File: config.mk
export PLATFORM = ihp-sg13g2
export DESIGN_NAME = alu_seq_n
export DESIGN_NICKNAME = d
export VERILOG_FILES = /design/src/rtl/alu_pkg.sv /design/src/rtl/alu_comb_core.sv /design/src/rtl/alu_seq_n.sv
export SDC_FILE = /design/constraint.sdc
export NUM_CORES = 1
export LEC_CHECK = 0
export ABC_CLOCK_PERIOD_IN_PS = 3850
export BUFFER_PORTS_ARGS = -buffer_cell sg13g2_buf_4
export CAP_MARGIN = 20
export CELL_PAD_IN_SITES_DETAIL_PLACEMENT = 1
export CELL_PAD_IN_SITES_GLOBAL_PLACEMENT = 2
export CORE_AREA = 20 20 256 259
export CTS_CLUSTER_DIAMETER = 120
export DETAILED_ROUTE_END_ITERATION = 7
export DIE_AREA = 0 0 276 279
export HOLD_SLACK_MARGIN = 0.1
export MAX_ROUTING_LAYER = Metal4
export PLACE_DENSITY_LB_ADDON = 0.1
export RECOVER_POWER = 100
export SLEW_MARGIN = 20
export SYNTH_ARGS = -nofsm -noshare
export SYNTH_HDL_FRONTEND = slang
export SYNTH_SLANG_ARGS = --single-unit
File: constraint.sdc
create_clock -name clk -period 3.85 [get_ports clk]
set_clock_uncertainty 0.2 [all_clocks]
set_input_delay 0.385 -clock clk [delete_from_list [all_inputs] [get_ports clk]]
set_output_delay 0.385 -clock clk [all_outputs]
set_load 0.01 [all_outputs]
File: src/rtl/alu_pkg.sv
// Shared encodings for the sequential ALU: opcodes, FSM states, opcode width.
package alu_pkg;

    localparam int OP_W = 4;

    localparam logic [OP_W-1:0] OP_NOTA = 4'd0;
    localparam logic [OP_W-1:0] OP_NOTB = 4'd1;
    localparam logic [OP_W-1:0] OP_AND  = 4'd2;
    localparam logic [OP_W-1:0] OP_OR   = 4'd3;
    localparam logic [OP_W-1:0] OP_XOR  = 4'd4;
    localparam logic [OP_W-1:0] OP_XNOR = 4'd5;
    localparam logic [OP_W-1:0] OP_ADD  = 4'd6;
    localparam logic [OP_W-1:0] OP_SUB  = 4'd7;
    localparam logic [OP_W-1:0] OP_SHL  = 4'd8;
    localparam logic [OP_W-1:0] OP_SHR  = 4'd9;
    localparam logic [OP_W-1:0] OP_SAR  = 4'd10;
    localparam logic [OP_W-1:0] OP_MUL  = 4'd11;

    typedef enum logic [1:0] {
        S_IDLE = 2'd0,
        S_BUSY = 2'd1,
        S_DONE = 2'd2
    } state_t;

endpackage

File: src/rtl/alu_comb_core.sv
// Single-cycle ALU ops 0-7 with their C/N/Z/V flags.
module alu_comb_core
    import alu_pkg::*;
#(
    parameter int WIDTH = 32
) (
    input  logic [WIDTH-1:0] a,
    input  logic [WIDTH-1:0] b,
    input  logic [OP_W-1:0]  op,
    output logic [WIDTH-1:0] result,
    output logic             c,
    output logic             n,
    output logic             z,
    output logic             v
);

    logic             sub;
    logic [WIDTH-1:0] bo;
    logic [WIDTH:0]   sum;

    // SUB is a + ~b + 1, so the adder is shared with ADD
    always_comb begin
        sub = (op == OP_SUB);
        bo  = sub ? ~b : b;
        sum = {1'b0, a} + {1'b0, bo} + (WIDTH+1)'(sub);
        result = '0;
        c = 1'b0;
        v = 1'b0;
        unique case (1'b1)
            op == OP_NOTA: result = ~a;
            op == OP_NOTB: result = ~b;
            op == OP_AND:  result = a & b;
            op == OP_OR:   result = a | b;
            op == OP_XOR:  result = a ^ b;
            op == OP_XNOR: result = ~(a ^ b);
            (op == OP_ADD) || sub: begin
                result = sum[WIDTH-1:0];
                c = sum[WIDTH];
                v = (a[WIDTH-1] ^ bo[WIDTH-1] ^ sum[WIDTH-1]) ^ sum[WIDTH];
            end
            default: ;
        endcase
        n = result[WIDTH-1];
        z = (result == '0);
    end

endmodule

File: src/rtl/alu_seq_n.sv
// N-bit sequential ALU: 1-cycle logic/arith, iterative shifts, optional
// shift-add multiply built only when ALU_MUL_EN is defined.
module alu_seq_n
    import alu_pkg::*;
#(
    parameter int WIDTH = 32
) (
    input  logic             clk,
    input  logic             reset,
    input  logic             in_valid,
    output logic             in_ready,
    input  logic [WIDTH-1:0] a,
    input  logic [WIDTH-1:0] b,
    input  logic [OP_W-1:0]  op,
    output logic             out_valid,
    output logic [WIDTH-1:0] result,
    output logic             c,
    output logic             n,
    output logic             z,
    output logic             v,
    output logic             err
);

    localparam int SH_W = $clog2(WIDTH);
`ifdef ALU_MUL_EN
    localparam int CNT_W = SH_W + 1;
`else
    localparam int CNT_W = SH_W;
`endif

    state_t             state, state_nx;
    logic [OP_W-1:0]    op_q;
    logic [WIDTH-1:0]   sh, sh_nx;
    logic               sh_out;
    logic [CNT_W-1:0]   cnt;
    logic [SH_W-1:0]    shamt;
    logic               accept, is_shift, is_mul, multi, last;
    logic [WIDTH-1:0]   core_r;
    logic               core_c, core_n, core_z, core_v;
    logic               wr, use_core, w_c, w_n, w_z, w_v, w_err;
    logic [WIDTH-1:0]   w_res;
`ifdef ALU_MUL_EN
    logic [WIDTH-1:0]   mcand;
    logic [2*WIDTH-1:0] prod, prod_nx;
    logic [WIDTH:0]     psum;
`endif

    assign shamt    = b[SH_W-1:0];
    assign accept   = in_valid & in_ready;
    assign is_shift = (op == OP_SHL) | (op == OP_SHR) | (op == OP_SAR);
`ifdef ALU_MUL_EN
    assign is_mul   = (op == OP_MUL);
`else
    assign is_mul   = 1'b0;
`endif
    assign multi = accept & ((is_shift & (shamt != '0)) | is_mul);
    assign last  = (state == S_BUSY) & (cnt == CNT_W'(1));

    alu_comb_core #(.WIDTH(WIDTH)) u_core (
        .a      (a),
        .b      (b),
        .op     (op),
        .result (core_r),
        .c      (core_c),
        .n      (core_n),
        .z      (core_z),
        .v      (core_v)
    );

    always_ff @(posedge clk) begin
        if (reset) state <= S_IDLE;
        else       state <= state_nx;
    end

    always_comb begin
        state_nx = state;
        unique case (state)
            S_IDLE, S_DONE: begin
                if (accept) state_nx = multi ? S_BUSY : S_DONE;
                else        state_nx = S_IDLE;
            end
            S_BUSY:  if (last) state_nx = S_DONE;
            default: state_nx = S_IDLE;
        endcase
    end

    always_comb begin
        in_ready  = (state != S_BUSY);
        out_valid = (state == S_DONE);
    end

    always_comb begin
        sh_nx  = sh;
        sh_out = 1'b0;
        unique case (1'b1)
            op_q == OP_SHL: begin
                sh_nx  = {sh[WIDTH-2:0], 1'b0};
                sh_out = sh[WIDTH-1];
            end
            op_q == OP_SHR: begin
                sh_nx  = {1'b0, sh[WIDTH-1:1]};
                sh_out = sh[0];
            end
            op_q == OP_SAR: begin
                sh_nx  = {sh[WIDTH-1], sh[WIDTH-1:1]};
                sh_out = sh[0];
            end
            default: ;
        endcase
    end

`ifdef ALU_MUL_EN
    // {high, multiplier} shifts right; high half accumulates a partial product
    assign psum    = {1'b0, prod[2*WIDTH-1:WIDTH]} + (prod[0] ? {1'b0, mcand} : '0);
    assign prod_nx = {psum, prod[WIDTH-1:1]};
`endif

    always_comb begin
        wr = 1'b0;
        use_core = 1'b0;
        w_res = '0;
        w_c = 1'b0;
        w_v = 1'b0;
        w_err = 1'b0;
        if (accept && !multi) begin
            wr = 1'b1;
            unique case (1'b1)
                !op[3]: begin
                    use_core = 1'b1;
                    w_res = core_r;
                    w_c = core_c;
                    w_v = core_v;
                end
                is_shift: w_res = a;
                default:  w_err = 1'b1;
            endcase
        end else if (last) begin
            wr = 1'b1;
`ifdef ALU_MUL_EN
            if (op_q == OP_MUL) begin
                w_res = prod_nx[WIDTH-1:0];
                w_c = |prod_nx[2*WIDTH-1:WIDTH];
                w_v = w_c;
            end else begin
                w_res = sh_nx;
                w_c = sh_out;
            end
`else
            w_res = sh_nx;
            w_c = sh_out;
`endif
        end
        w_n = use_core ? core_n : w_res[WIDTH-1];
        w_z = use_core ? core_z : (w_res == '0);
    end

    always_ff @(posedge clk) begin
        if (reset) begin
            op_q <= '0;
            sh   <= '0;
            cnt  <= '0;
`ifdef ALU_MUL_EN
            mcand <= '0;
            prod  <= '0;
`endif
        end else if (multi) begin
            op_q <= op;
            sh   <= a;
            cnt  <= is_mul ? CNT_W'(WIDTH) : CNT_W'(shamt);
`ifdef ALU_MUL_EN
            mcand <= a;
            prod  <= {{WIDTH{1'b0}}, b};
`endif
        end else if (state == S_BUSY) begin
            sh  <= sh_nx;
            cnt <= cnt - CNT_W'(1);
`ifdef ALU_MUL_EN
            prod <= prod_nx;
`endif
        end
    end

    always_ff @(posedge clk) begin
        if (reset) begin
            result <= '0;
            c   <= 1'b0;
            n   <= 1'b0;
            z   <= 1'b0;
            v   <= 1'b0;
            err <= 1'b0;
        end else if (wr) begin
            result <= w_res;
            c   <= w_c;
            n   <= w_n;
            z   <= w_z;
            v   <= w_v;
            err <= w_err;
        end
    end

endmodule

==> metrics.cfg, run 1 <==
[floorplanning]
io_pins = 110
core_area_um2 = 55200
nWellTaps = 0
row_count = 62
die_h_um = 279
die_w_um = 276
dieArea_um2 = 77000
start_util_pct = 38.0

[yosys]
yosysSeqAreaShare_pct = 18.5
avgSynthCellArea_um2 = 11.5
ys_warn_count = 1
syn-cell-area_um2 = 21000
ys_seq_elements = 79
syn_inst = 1830
synth_cell_types = 38

[final_layout]
fin_cells = 2110
syn_to_final_growth_pct = 14.7
finish.net_count = 2182
antenna_cells = 0
drive_gt1_share_pct = 6.73
final_area_um2 = 24100
n_fill_cell = 4282

[sta]
max_freq_ghz = 0.274
post-route-period-util_pct = 94.8
setup_viol = 0
drv_fanout = 1
hold_viol_final = 0
report.final.slew_viol_count = 0
finalWorstPathRequiredPeriod_ps = 3650
setup_tns_ps = 0
setup_ws_ps = 202
worst_slew_pin_slew_ps = 572
slew_headroom_pct = 77.2
fin_hold_ws_ps = 93.3

[critical_path]
start_kind = input pin
rrSetupSlack_ps = 290
cp_num_buf_inv = 6
critPathSlowestCell = a221oi_1
cpLargestDelayFamily = simple AND/OR/NAND/NOR gates
worstSetupPathType = input pin to flop
arrival_ps = 3630
worstPathRequired_ps = 3830
critPathMaxFanout = 5
crit_chain = buf_4 -> nand2_1 -> buf_2 -> o21ai_1 -> nand4_1 -> a221oi_1 -> buf_2 -> a221oi_1 -> buf_4 -> xnor2_1 -> a221oi_1 -> nand2_1 -> nor4_1 -> nand4_1 -> buf_2 -> or4_1 -> nor4_2 -> nand4_1 -> buf_2 -> nor4_2 -> and4_1 -> a21o_1
cpMostUsedCell = buf_2
critPathMaxStageDelay_ps = 320
crit_path_end_kind = flop

[grt]
first_global_vias = 14200
grt_pass1_wl_mm = 98.4
grt_overflow_total = 0
grt_max_degree = 17
antenna_found_initial = 0
track_usage_pct = 14.9

[placed_design]
gp_congestion = 0.621
io_buffers = 109
dpl.hpwl_mm = 53.9
pre_cts_ws_ps = -152
dpl.cell_count = 2088
dpl_cell_area_um2 = 23400

[pwr]
ir_drop_mv = 6.70
p_per_area_nw_per_um2 = 124
p_leak_nw = 1840

[detailed_routing]
ant_nets = 0
drt-vias-per-instance = 6.51
drt_iter0_markers = 759
avgRoutedWirePerCell_um = 30.5
wl_metal2_mm = 34.7
wl_metal4_mm = 1.69
firstDrtPassIters = 4
metal3_length_mm = 27.9
drcViolationCount = 0
wl_mm = 64.3
num_vias = 13700

[clocking]
clockBufferDepth = 2
cts_tree = built
clk_latency_ps = 300
clkSlewWorstSetupHoldPaths_ps = 30
cts_root_buf = buf_8
clock-sinks = 79
numCtsBuffers = 17
htree_levels = 4

[outcome]
outcome = finished with violations
failed_checks = fanout limit

[hold_path]
hold_class = flop to flop

[job]
maxCapViolations = 0

## final cells by class
type | instances | area [µm²] | share of cell area [%]
Multi-Input combinational cell | 1445 | 14600 | 60.5
Tie cell | 79 | 573 | 2.38
Inverter | 46 | 250 | 1.04
Timing Repair Buffer | 443 | 4060 | 16.8
Sequential cell | 79 | 3870 | 16.1
Clock buffer | 17 | 749 | 3.11
Clock inverter | 1 | 5.44 | 0.0226
## Yosys cell counts, drive strengths merged
| cell | instances | area [µm²] |
|---|---|---|
| nand4 | 31 | 337 |
| a21oi | 188 | 1720 |
| or3 | 20 | 258 |
| nor2 | 126 | 918 |
| buf | 259 | 2280 |
| xnor2 | 112 | 1630 |
| nor2b | 69 | 633 |
| inv | 46 | 250 |
| dfrbpq | 79 | 3870 |
| tiehi | 1 | 7.26 |
| and2 | 40 | 363 |
| and4 | 9 | 131 |
| o21ai | 181 | 1640 |
| a21o | 20 | 254 |
| nand3b | 36 | 457 |
| and3 | 25 | 318 |
| mux2 | 19 | 345 |
| nand2 | 184 | 1340 |
| or4 | 9 | 131 |
| a22oi | 115 | 1250 |
| nand3 | 72 | 653 |
| nand2b | 28 | 259 |
| a221oi | 51 | 740 |
| nor4 | 26 | 348 |
| nor3 | 52 | 479 |
| or2 | 19 | 172 |
| xor2 | 13 | 189 |
## sequential cells by signal, indices dropped and copies added, names as in the netlist
signal / flops
state: 2
result: 32
op_q: 4
z: 1
c: 1
err: 1
v: 1
sh: 32
cnt: 5
## power breakdown
part	internal [mW]	switching, mW
Clock	0.622	0.282
Sequential	1.16	0.0164
Combinational	0.356	0.538
Total	2.14	0.836
## cells by family after synthesis
group	after synthesis	synth area share [%]
other	1	0.0346
xor gates and xnor gates	125	8.65
buffers and inverters	305	12.1
and+or+nand+nor	746	32.4
AOI/OAI and AO/OA	555	26.7
DFF	79	18.5
muxes	19	1.64
## layout by cell type, fill, tap and decap left out, types with 20 or more instances in the layout
cell type	netlist	final
nand3_1	72	72
a21o_1	20	20
nor2_1	125	125
nor4_1	20	20
nand3b_1	36	36
nand2b_1	27	27
o21ai_1	181	181
nor2b_1	67	67
nor3_1	51	51
xnor2_1	112	112
and3_1	25	25
nand2_1	182	182
dlygate4sd2_1	0	21
dfrbpq_1	79	79
a21oi_1	185	185
a221oi_1	51	51
buf_1	190	313
buf_2	43	28
buf_4	11	74
tiehi	1	79
inv_1	46	47
nand4_1	31	31
and2_1	40	40
a22oi_1	115	115
## stage by stage
step | power, mW | util (%)
final | 2.98 | 43.6
after global routing | 3.12 | 43.6
after CTS | 3.00 | 43.8
after detailed placement | 2.09 | 42.4
after global placement | 2.07 | 42.4
after floorplan | 1.79 | -
## worst paths after layout
| check | start | endpoint | cells past startpoint |
|---|---|---|---|
| max | op[0] | z$_SDFFE_PP0P_ | 22 |
| min | result[11]$_SDFFE_PP0P_ | result[11]$_SDFFE_PP0P_ | 2 |
| max reg2reg | state[0]$_SDFFE_PP0P_ | z$_SDFFE_PP0P_ | 18 |
| min reg2reg | result[11]$_SDFFE_PP0P_ | result[11]$_SDFFE_PP0P_ | 2 |
## worst reg2reg max path, stage delays in order, from the launching register on
cell,delay (ps)
dfrbpq_1,190
nor2b_1,270
inv_1,140
nand2_1,160
nor3_1,160
buf_4,140
buf_1,160
a221oi_1,360
nand2_1,120
nor4_1,260
nand4_1,160
buf_2,120
or4_1,220
nor4_2,130
nand4_1,110
buf_2,120
nor4_2,130
and4_1,180
a21o_1,100
## what timing repair did
item / in CTS / in global routing
hold buffers: 2 / 0
setup endpoints to repair: 0 / 1
resized for setup: 0 / 1
endpoints found under the hold margin: 2 / 0
setup buffers: 0 / 2
## routing by layer
layer   track usage (%)  vias to the layer above  part of all wire (%)
Metal3             16.7                      263                    43
Metal2             27.4                     6530                    54
Metal5                -                        -                     0
Metal4           0.0620                        0                   2.6
Metal1                -                     6938                     -
(Power assumes the default switching activity.)
==> run 2, diff against run 1 <==
--- a/config.mk
+++ b/config.mk
@@ -23,2 +23,3 @@
 export SYNTH_HDL_FRONTEND = slang
 export SYNTH_SLANG_ARGS = --single-unit
+export TNS_END_PERCENT = 5
==> constraint.sdc (replaced) <==
create_clock -name clk -period 3.85 [get_ports clk]
set_clock_uncertainty 0.2 [all_clocks]
set_input_delay 0.77 -clock clk [delete_from_list [all_inputs] [get_ports clk]]
set_output_delay 0.77 -clock clk [all_outputs]
set_load 0.01 [all_outputs]
==> metrics.cfg, run 2 (same netlist as run 1, synthesis figures left out) <==
[sta]
max_freq_ghz = 0.256  ; was 0.274 GHz
finalWorstPathRequiredPeriod_ps = 3910  ; was 3650 ps
fin_hold_ws_ps = 91.2  ; was 93.3 ps
setup_ws_ps = -59.9  ; was 202 ps
slew_headroom_pct = 84.0  ; was 77.2%
setup_viol = 2  ; was 0
rsz0062_at_grt = true
worst_slew_pin_slew_ps = 401  ; was 572 ps
post-route-period-util_pct = 102  ; was 94.8%
drv_fanout = 1  ; unchanged
hold_viol_final = 0  ; unchanged
setup_tns_ps = -71.1  ; was 0 ps
report.final.slew_viol_count = 0  ; unchanged

[critical_path]
worstPathRequired_ps = 3830  ; about the same
arrival_ps = 3890  ; was 3630 ps
critPathMaxFanout = 7  ; was 5
start_kind = input pin  ; unchanged
crit_path_end_kind = flop  ; unchanged
worstSetupPathType = input pin to flop  ; unchanged

[clocking]
cts_tree = built  ; unchanged
clockBufferDepth = 2  ; unchanged
htree_levels = 4  ; unchanged
clkSlewWorstSetupHoldPaths_ps = 30  ; about the same
clk_latency_ps = 300  ; about the same
cts_root_buf = buf_8  ; unchanged
numCtsBuffers = 17  ; unchanged
clock-sinks = 79  ; unchanged

[grt]
grt_overflow_total = 0  ; unchanged
grt_pass1_wl_mm = 99.8  ; was 98.4 mm
grt_max_degree = 17  ; unchanged
track_usage_pct = 14.9  ; about the same
first_global_vias = 14500  ; was 14200
antenna_found_initial = 0  ; unchanged

[placed_design]
dpl.cell_count = 2211  ; was 2088
io_buffers = 109  ; unchanged
dpl.hpwl_mm = 53.9  ; about the same
gp_congestion = 0.605  ; was 0.621

[floorplanning]
nWellTaps = 0  ; unchanged
start_util_pct = 38.0  ; unchanged
row_count = 62  ; unchanged
core_area_um2 = 55200  ; unchanged
io_pins = 110  ; unchanged
die_w_um = 276  ; unchanged
dieArea_um2 = 77000  ; unchanged
die_h_um = 279  ; unchanged

[job]
maxCapViolations = 0  ; unchanged

[detailed_routing]
drcViolationCount = 0  ; unchanged
ant_nets = 0  ; unchanged
avgRoutedWirePerCell_um = 28.5  ; was 30.5 µm
wl_metal4_mm = 1.91  ; was 1.69 mm
metal3_length_mm = 27.5  ; was 27.9 mm
num_vias = 14200  ; was 13700
wl_mm = 64.1  ; was 64.3 mm
firstDrtPassIters = 5  ; was 4
wl_metal2_mm = 34.7  ; about the same
drt-vias-per-instance = 6.30  ; was 6.51
drt_iter0_markers = 776  ; was 759

[final_layout]
antenna_cells = 0  ; unchanged
ff_latch_area_um2 = 3870  ; unchanged
mostFrequentLayoutCells = 415 x buf_1, 184 x a21oi_1, 181 x nand2_1, 181 x o21ai_1, 125 x nor2_1  ; was 313 x buf_1, 185 x a21oi_1, 182 x nand2_1, 181 x o21ai_1, 125 x nor2_1
finish.net_count = 2322  ; was 2182
multi_input_area_um2 = 14600  ; about the same
n_fill_cell = 4296  ; was 4282
top_regs = result x32, sh x32, cnt x5  ; unchanged
mostFrequentLayoutCell = buf_1  ; unchanged
drive_gt1_share_pct = 8.13  ; was 6.73%
fin_cells = 2250  ; was 2110
syn_to_final_growth_pct = 21.1  ; was 14.7%

[outcome]
outcome = finished with violations  ; unchanged
failed_checks = fanout limit, setup timing  ; was fanout limit

[pwr]
p_leak_nw = 1750  ; was 1840 nW
p_total_mw = 3.05  ; was 2.98 mW
p_per_area_nw_per_um2 = 120  ; was 124 nW/µm²
ir_drop_mv = 3.30  ; was 6.70 mV

[hold_path]
hold_class = flop to flop  ; unchanged

run 2: cell count changes in the layout (fill, tap and decap cells not counted), sizes merged:
cell | previous run | this run
dlygate4sd2 | 21 | 23
buf | 437 | 576
dlygate4sd3 | 2 | 1
run 2: repair_timing:
action / CTS / global route
gates resized for setup: 7 / 17
setup buffers: 9 / 12
endpoints found under the hold margin: 1 / 0
endpoints found under the setup margin: 5 / 7
pin swaps: 16 / 33
hold buffers: 1 / 0
run 2: layer usage:
| layer | up-vias | part of all wire, % | global-route usage (%) |
|---|---|---|---|
| Metal1 | 7226 | - | - |
| Metal5 | - | 0 | - |
| Metal3 | 325 | 43 | 16.3 |
| Metal2 | 6633 | 54 | 28.0 |
| Metal4 | 0 | 3.0 | 0.0451 |
run 2: cell type report:
| type | instances | share of cell area (%) |
|---|---|---|
| repair buffers | 583 | 21.1 |
| tie cells | 79 | 2.26 |
| clock buffers | 17 | 2.95 |
| clock inverters | 1 | 0.0214 |
| multi-input cells | 1445 | 57.5 |
| inverters | 46 | 0.986 |
| flip-flops and latches | 79 | 15.2 |
run 2: power breakdown:
| part | total [mW] | switching (mW) | internal, mW |
|---|---|---|---|
| logic | 0.956 | 0.552 | 0.404 |
| clock network | 0.908 | 0.285 | 0.622 |
| registers | 1.18 | 0.0161 | 1.16 |
run 2: final timing paths:
| kind | endpoint | start | slack [ps] | depth (start not counted) |
|---|---|---|---|---|
| worst max-delay path | z$_SDFFE_PP0P_ | op[3] | -60 | 22 |
| worst min-delay path | result[18]$_SDFFE_PP0P_ | result[18]$_SDFFE_PP0P_ | 90 | 2 |
| worst max register to register | z$_SDFFE_PP0P_ | state[0]$_SDFFE_PP0P_ | 520 | 17 |
| worst min register to register | result[18]$_SDFFE_PP0P_ | result[18]$_SDFFE_PP0P_ | 90 | 2 |
run 2: worst max-delay path: stages:
cell and delay, ps:
buf_4 60, nand2b_1 90, buf_4 100, buf_1 140, buf_8 110, o21ai_1 90
nand4_1 210, a221oi_1 220, and2_1 140, o21ai_1 80, buf_1 90, a221oi_1 260
buf_8 150, nor4_1 50, nor4_2 170, xnor2_1 190, o21ai_1 140, nor4_2 190
nand4_1 160, nor4_2 180, and4_1 200, a21o_1 100
run 2: per-stage QoR:
| step | setup slack, ps | utilization (%) | area, µm² |
|---|---|---|---|
| 5_1_grt | -189 | 46.0 | 25400 |
| 6_report | -59.9 | 46.0 | 25400 |
| 3_3_place_gp | -485 | 44.3 | 24500 |
| 3_5_place_dp | -554 | 44.3 | 24500 |
| 4_1_cts | 15.0 | 45.9 | 25400 |
| 2_1_floorplan | 219 | - | 21500 |
==> run 3, diff against run 2 <==
- ABC_CLOCK_PERIOD_IN_PS: 3850 -> 4000
- clock period: 3.85 -> 4 ns (I/O delays scaled with it)
==> metrics.cfg, run 3 (same netlist as run 1, synthesis figures left out) <==
[grt]
grt_overflow_total = 0  ; unchanged
first_global_vias = 14600  ; was 14500
antenna_found_initial = 0  ; unchanged
track_usage_pct = 15.2  ; was 14.9%
grt_pass1_wl_mm = 100  ; was 99.8 mm
grt_max_degree = 17  ; unchanged

[floorplanning]
io_pins = 110  ; unchanged
row_count = 62  ; unchanged
nWellTaps = 0  ; unchanged
start_util_pct = 38.0  ; unchanged
core_area_um2 = 55200  ; unchanged
die_w_um = 276  ; unchanged
dieArea_um2 = 77000  ; unchanged
die_h_um = 279  ; unchanged

[critical_path]
start_kind = input pin  ; unchanged
r2r-end = z$_SDFFE_PP0P_  ; unchanged
cp-startpoint = op[3]  ; unchanged
worstSetupPathType = input pin to flop  ; unchanged
worstRegToRegCells = 18  ; was 17
crit_path_end_kind = flop  ; unchanged
rrSetupSlack_ps = 710  ; was 520 ps
endpoint = result[31]$_SDFFE_PP0P_  ; was z$_SDFFE_PP0P_
worstPathRequired_ps = 3960  ; was 3830 ps
critPathMaxFanout = 8  ; was 7
arrival_ps = 3840  ; was 3890 ps
r2r_start = state[0]$_SDFFE_PP0P_  ; unchanged

[final_layout]
top_regs = result x32, sh x32, cnt x5  ; unchanged
n_fill_cell = 4306  ; was 4296
final_area_um2 = 25300  ; was 25400 µm²
syn_to_final_growth_pct = 20.6  ; was 21.1%
finish.net_count = 2301  ; was 2322
finish.utilization_pct = 45.8  ; was 46.0%
mostFrequentLayoutCells = 394 x buf_1, 182 x nand2_1, 182 x a21oi_1, 181 x o21ai_1, 124 x nor2_1  ; was 415 x buf_1, 184 x a21oi_1, 181 x nand2_1, 181 x o21ai_1, 125 x nor2_1
antenna_cells = 0  ; unchanged
drive_gt1_share_pct = 8.61  ; was 8.13%
mostFrequentLayoutCell = buf_1  ; unchanged

[sta]
post-route-period-util_pct = 97.1
drv_fanout = 1  ; unchanged
worst_slew_pin_slew_ps = 361  ; was 401 ps
hold_viol_final = 0  ; unchanged
setup_viol = 0  ; was 2
rsz0062_at_grt = true  ; unchanged
setup_tns_ps = 0  ; was -71.1 ps
finalWorstPathRequiredPeriod_ps = 3890
slew_headroom_pct = 85.6  ; was 84.0%
fin_hold_ws_ps = 95.0  ; was 91.2 ps
max_freq_ghz = 0.257
report.final.slew_viol_count = 0  ; unchanged

[detailed_routing]
drt-vias-per-instance = 6.38  ; was 6.30
firstDrtPassIters = 5  ; unchanged
wl_mm = 65.5  ; was 64.1 mm
num_vias = 14200  ; about the same
ant_nets = 0  ; unchanged
avgRoutedWirePerCell_um = 29.4  ; was 28.5 µm
drt_iter0_markers = 694  ; was 776
drcViolationCount = 0  ; unchanged

[clocking]
cts_tree = built  ; unchanged
clock-sinks = 79  ; unchanged
cts_root_buf = buf_8  ; unchanged
htree_levels = 4  ; unchanged
clockBufferDepth = 2  ; unchanged
numCtsBuffers = 17  ; unchanged
clk_latency_ps = 300  ; about the same
clkSlewWorstSetupHoldPaths_ps = 30  ; about the same

[hold_path]
hold_class = flop to flop  ; unchanged

[placed_design]
io_buffers = 109  ; unchanged
dpl_cell_area_um2 = 24200  ; was 24500 µm²
gp_congestion = 0.610  ; was 0.605
dpl.hpwl_mm = 54.9  ; was 53.9 mm

[outcome]
failed_checks = fanout limit  ; was fanout limit, setup timing
outcome = finished with violations  ; unchanged

[pwr]
ir_drop_mv = 4.21  ; was 3.30 mV
p_leak_nw = 1750  ; about the same
p_per_area_nw_per_um2 = 116  ; was 120 nW/µm²
p_total_mw = 2.93  ; was 3.05 mW

[job]
maxCapViolations = 0  ; unchanged

## run 3: worst min path at each step
stage	start	to	slack, ps	depth (start not counted)
floorplan	op_q[2]$_SDFFE_PP0P_	op_q[2]$_SDFFE_PP0P_	50	2
global placement	op_q[2]$_SDFFE_PP0P_	op_q[2]$_SDFFE_PP0P_	60	2
detailed placement	op_q[2]$_SDFFE_PP0P_	op_q[2]$_SDFFE_PP0P_	60	2
CTS	result[29]$_SDFFE_PP0P_	result[29]$_SDFFE_PP0P_	110	2
global route	result[29]$_SDFFE_PP0P_	result[29]$_SDFFE_PP0P_	110	2
finish	result[29]$_SDFFE_PP0P_	result[29]$_SDFFE_PP0P_	100	2
## run 3: through the flow
step | instances | setup slack, ps
2_1_floorplan | 1908 | 339
6_report | 2229 | 115
4_1_cts | 2209 | 2.06
3_3_place_gp | 2182 | -350
3_5_place_dp | 2182 | -402
5_1_grt | 2229 | -70.0
## run 3: per-layer routing
| metal | vias up | GRT usage [%] | wire length, µm |
|---|---|---|---|
| Metal5 | - | - | 0 |
| Metal4 | 0 | 0.253 | 1830 |
| Metal3 | 272 | 16.7 | 28200 |
| Metal2 | 6767 | 28.1 | 35500 |
| Metal1 | 7190 | - | - |
## run 3: repair_timing
item,CTS,global route
setup buffers,8,20
gates resized for setup,4,37
hold endpoints to repair,1,0
pin swaps,3,42
hold buffers,1,0
setup endpoints to repair,1,5
## run 3: layout make-up
cell class	instances	area, µm²	share of cell area [%]
multi-input cells	1445	14700	57.9
tie cells	79	573	2.27
flip-flops and latches	79	3870	15.3
clock inverters	1	5.44	0.0215
clock buffers	17	749	2.96
repair buffers	562	5200	20.5
inverters	46	250	0.990
## run 3: critical path, cell delays in order
cell and delay [ps]:
buf_16 60, buf_16 70, nor2b_2 140, buf_2 140, nand3b_1 120, buf_2 120, a221oi_1 200, o21ai_1 130
nand3b_1 90, a221oi_1 130, buf_8 120, buf_8 70, or3_2 190, nand4_1 80, buf_1 80, nand3_1 110
o21ai_1 250, nor3_1 90, o21ai_1 160, buf_8 130, buf_2 80, nand3_1 80, nand4_1 90, o21ai_1 90
buf_1 100, a221oi_1 120
## run 3: power by group
part	switching [mW]	internal (mW)
clock network	0.267	0.599
registers	0.0163	1.12
logic	0.534	0.387
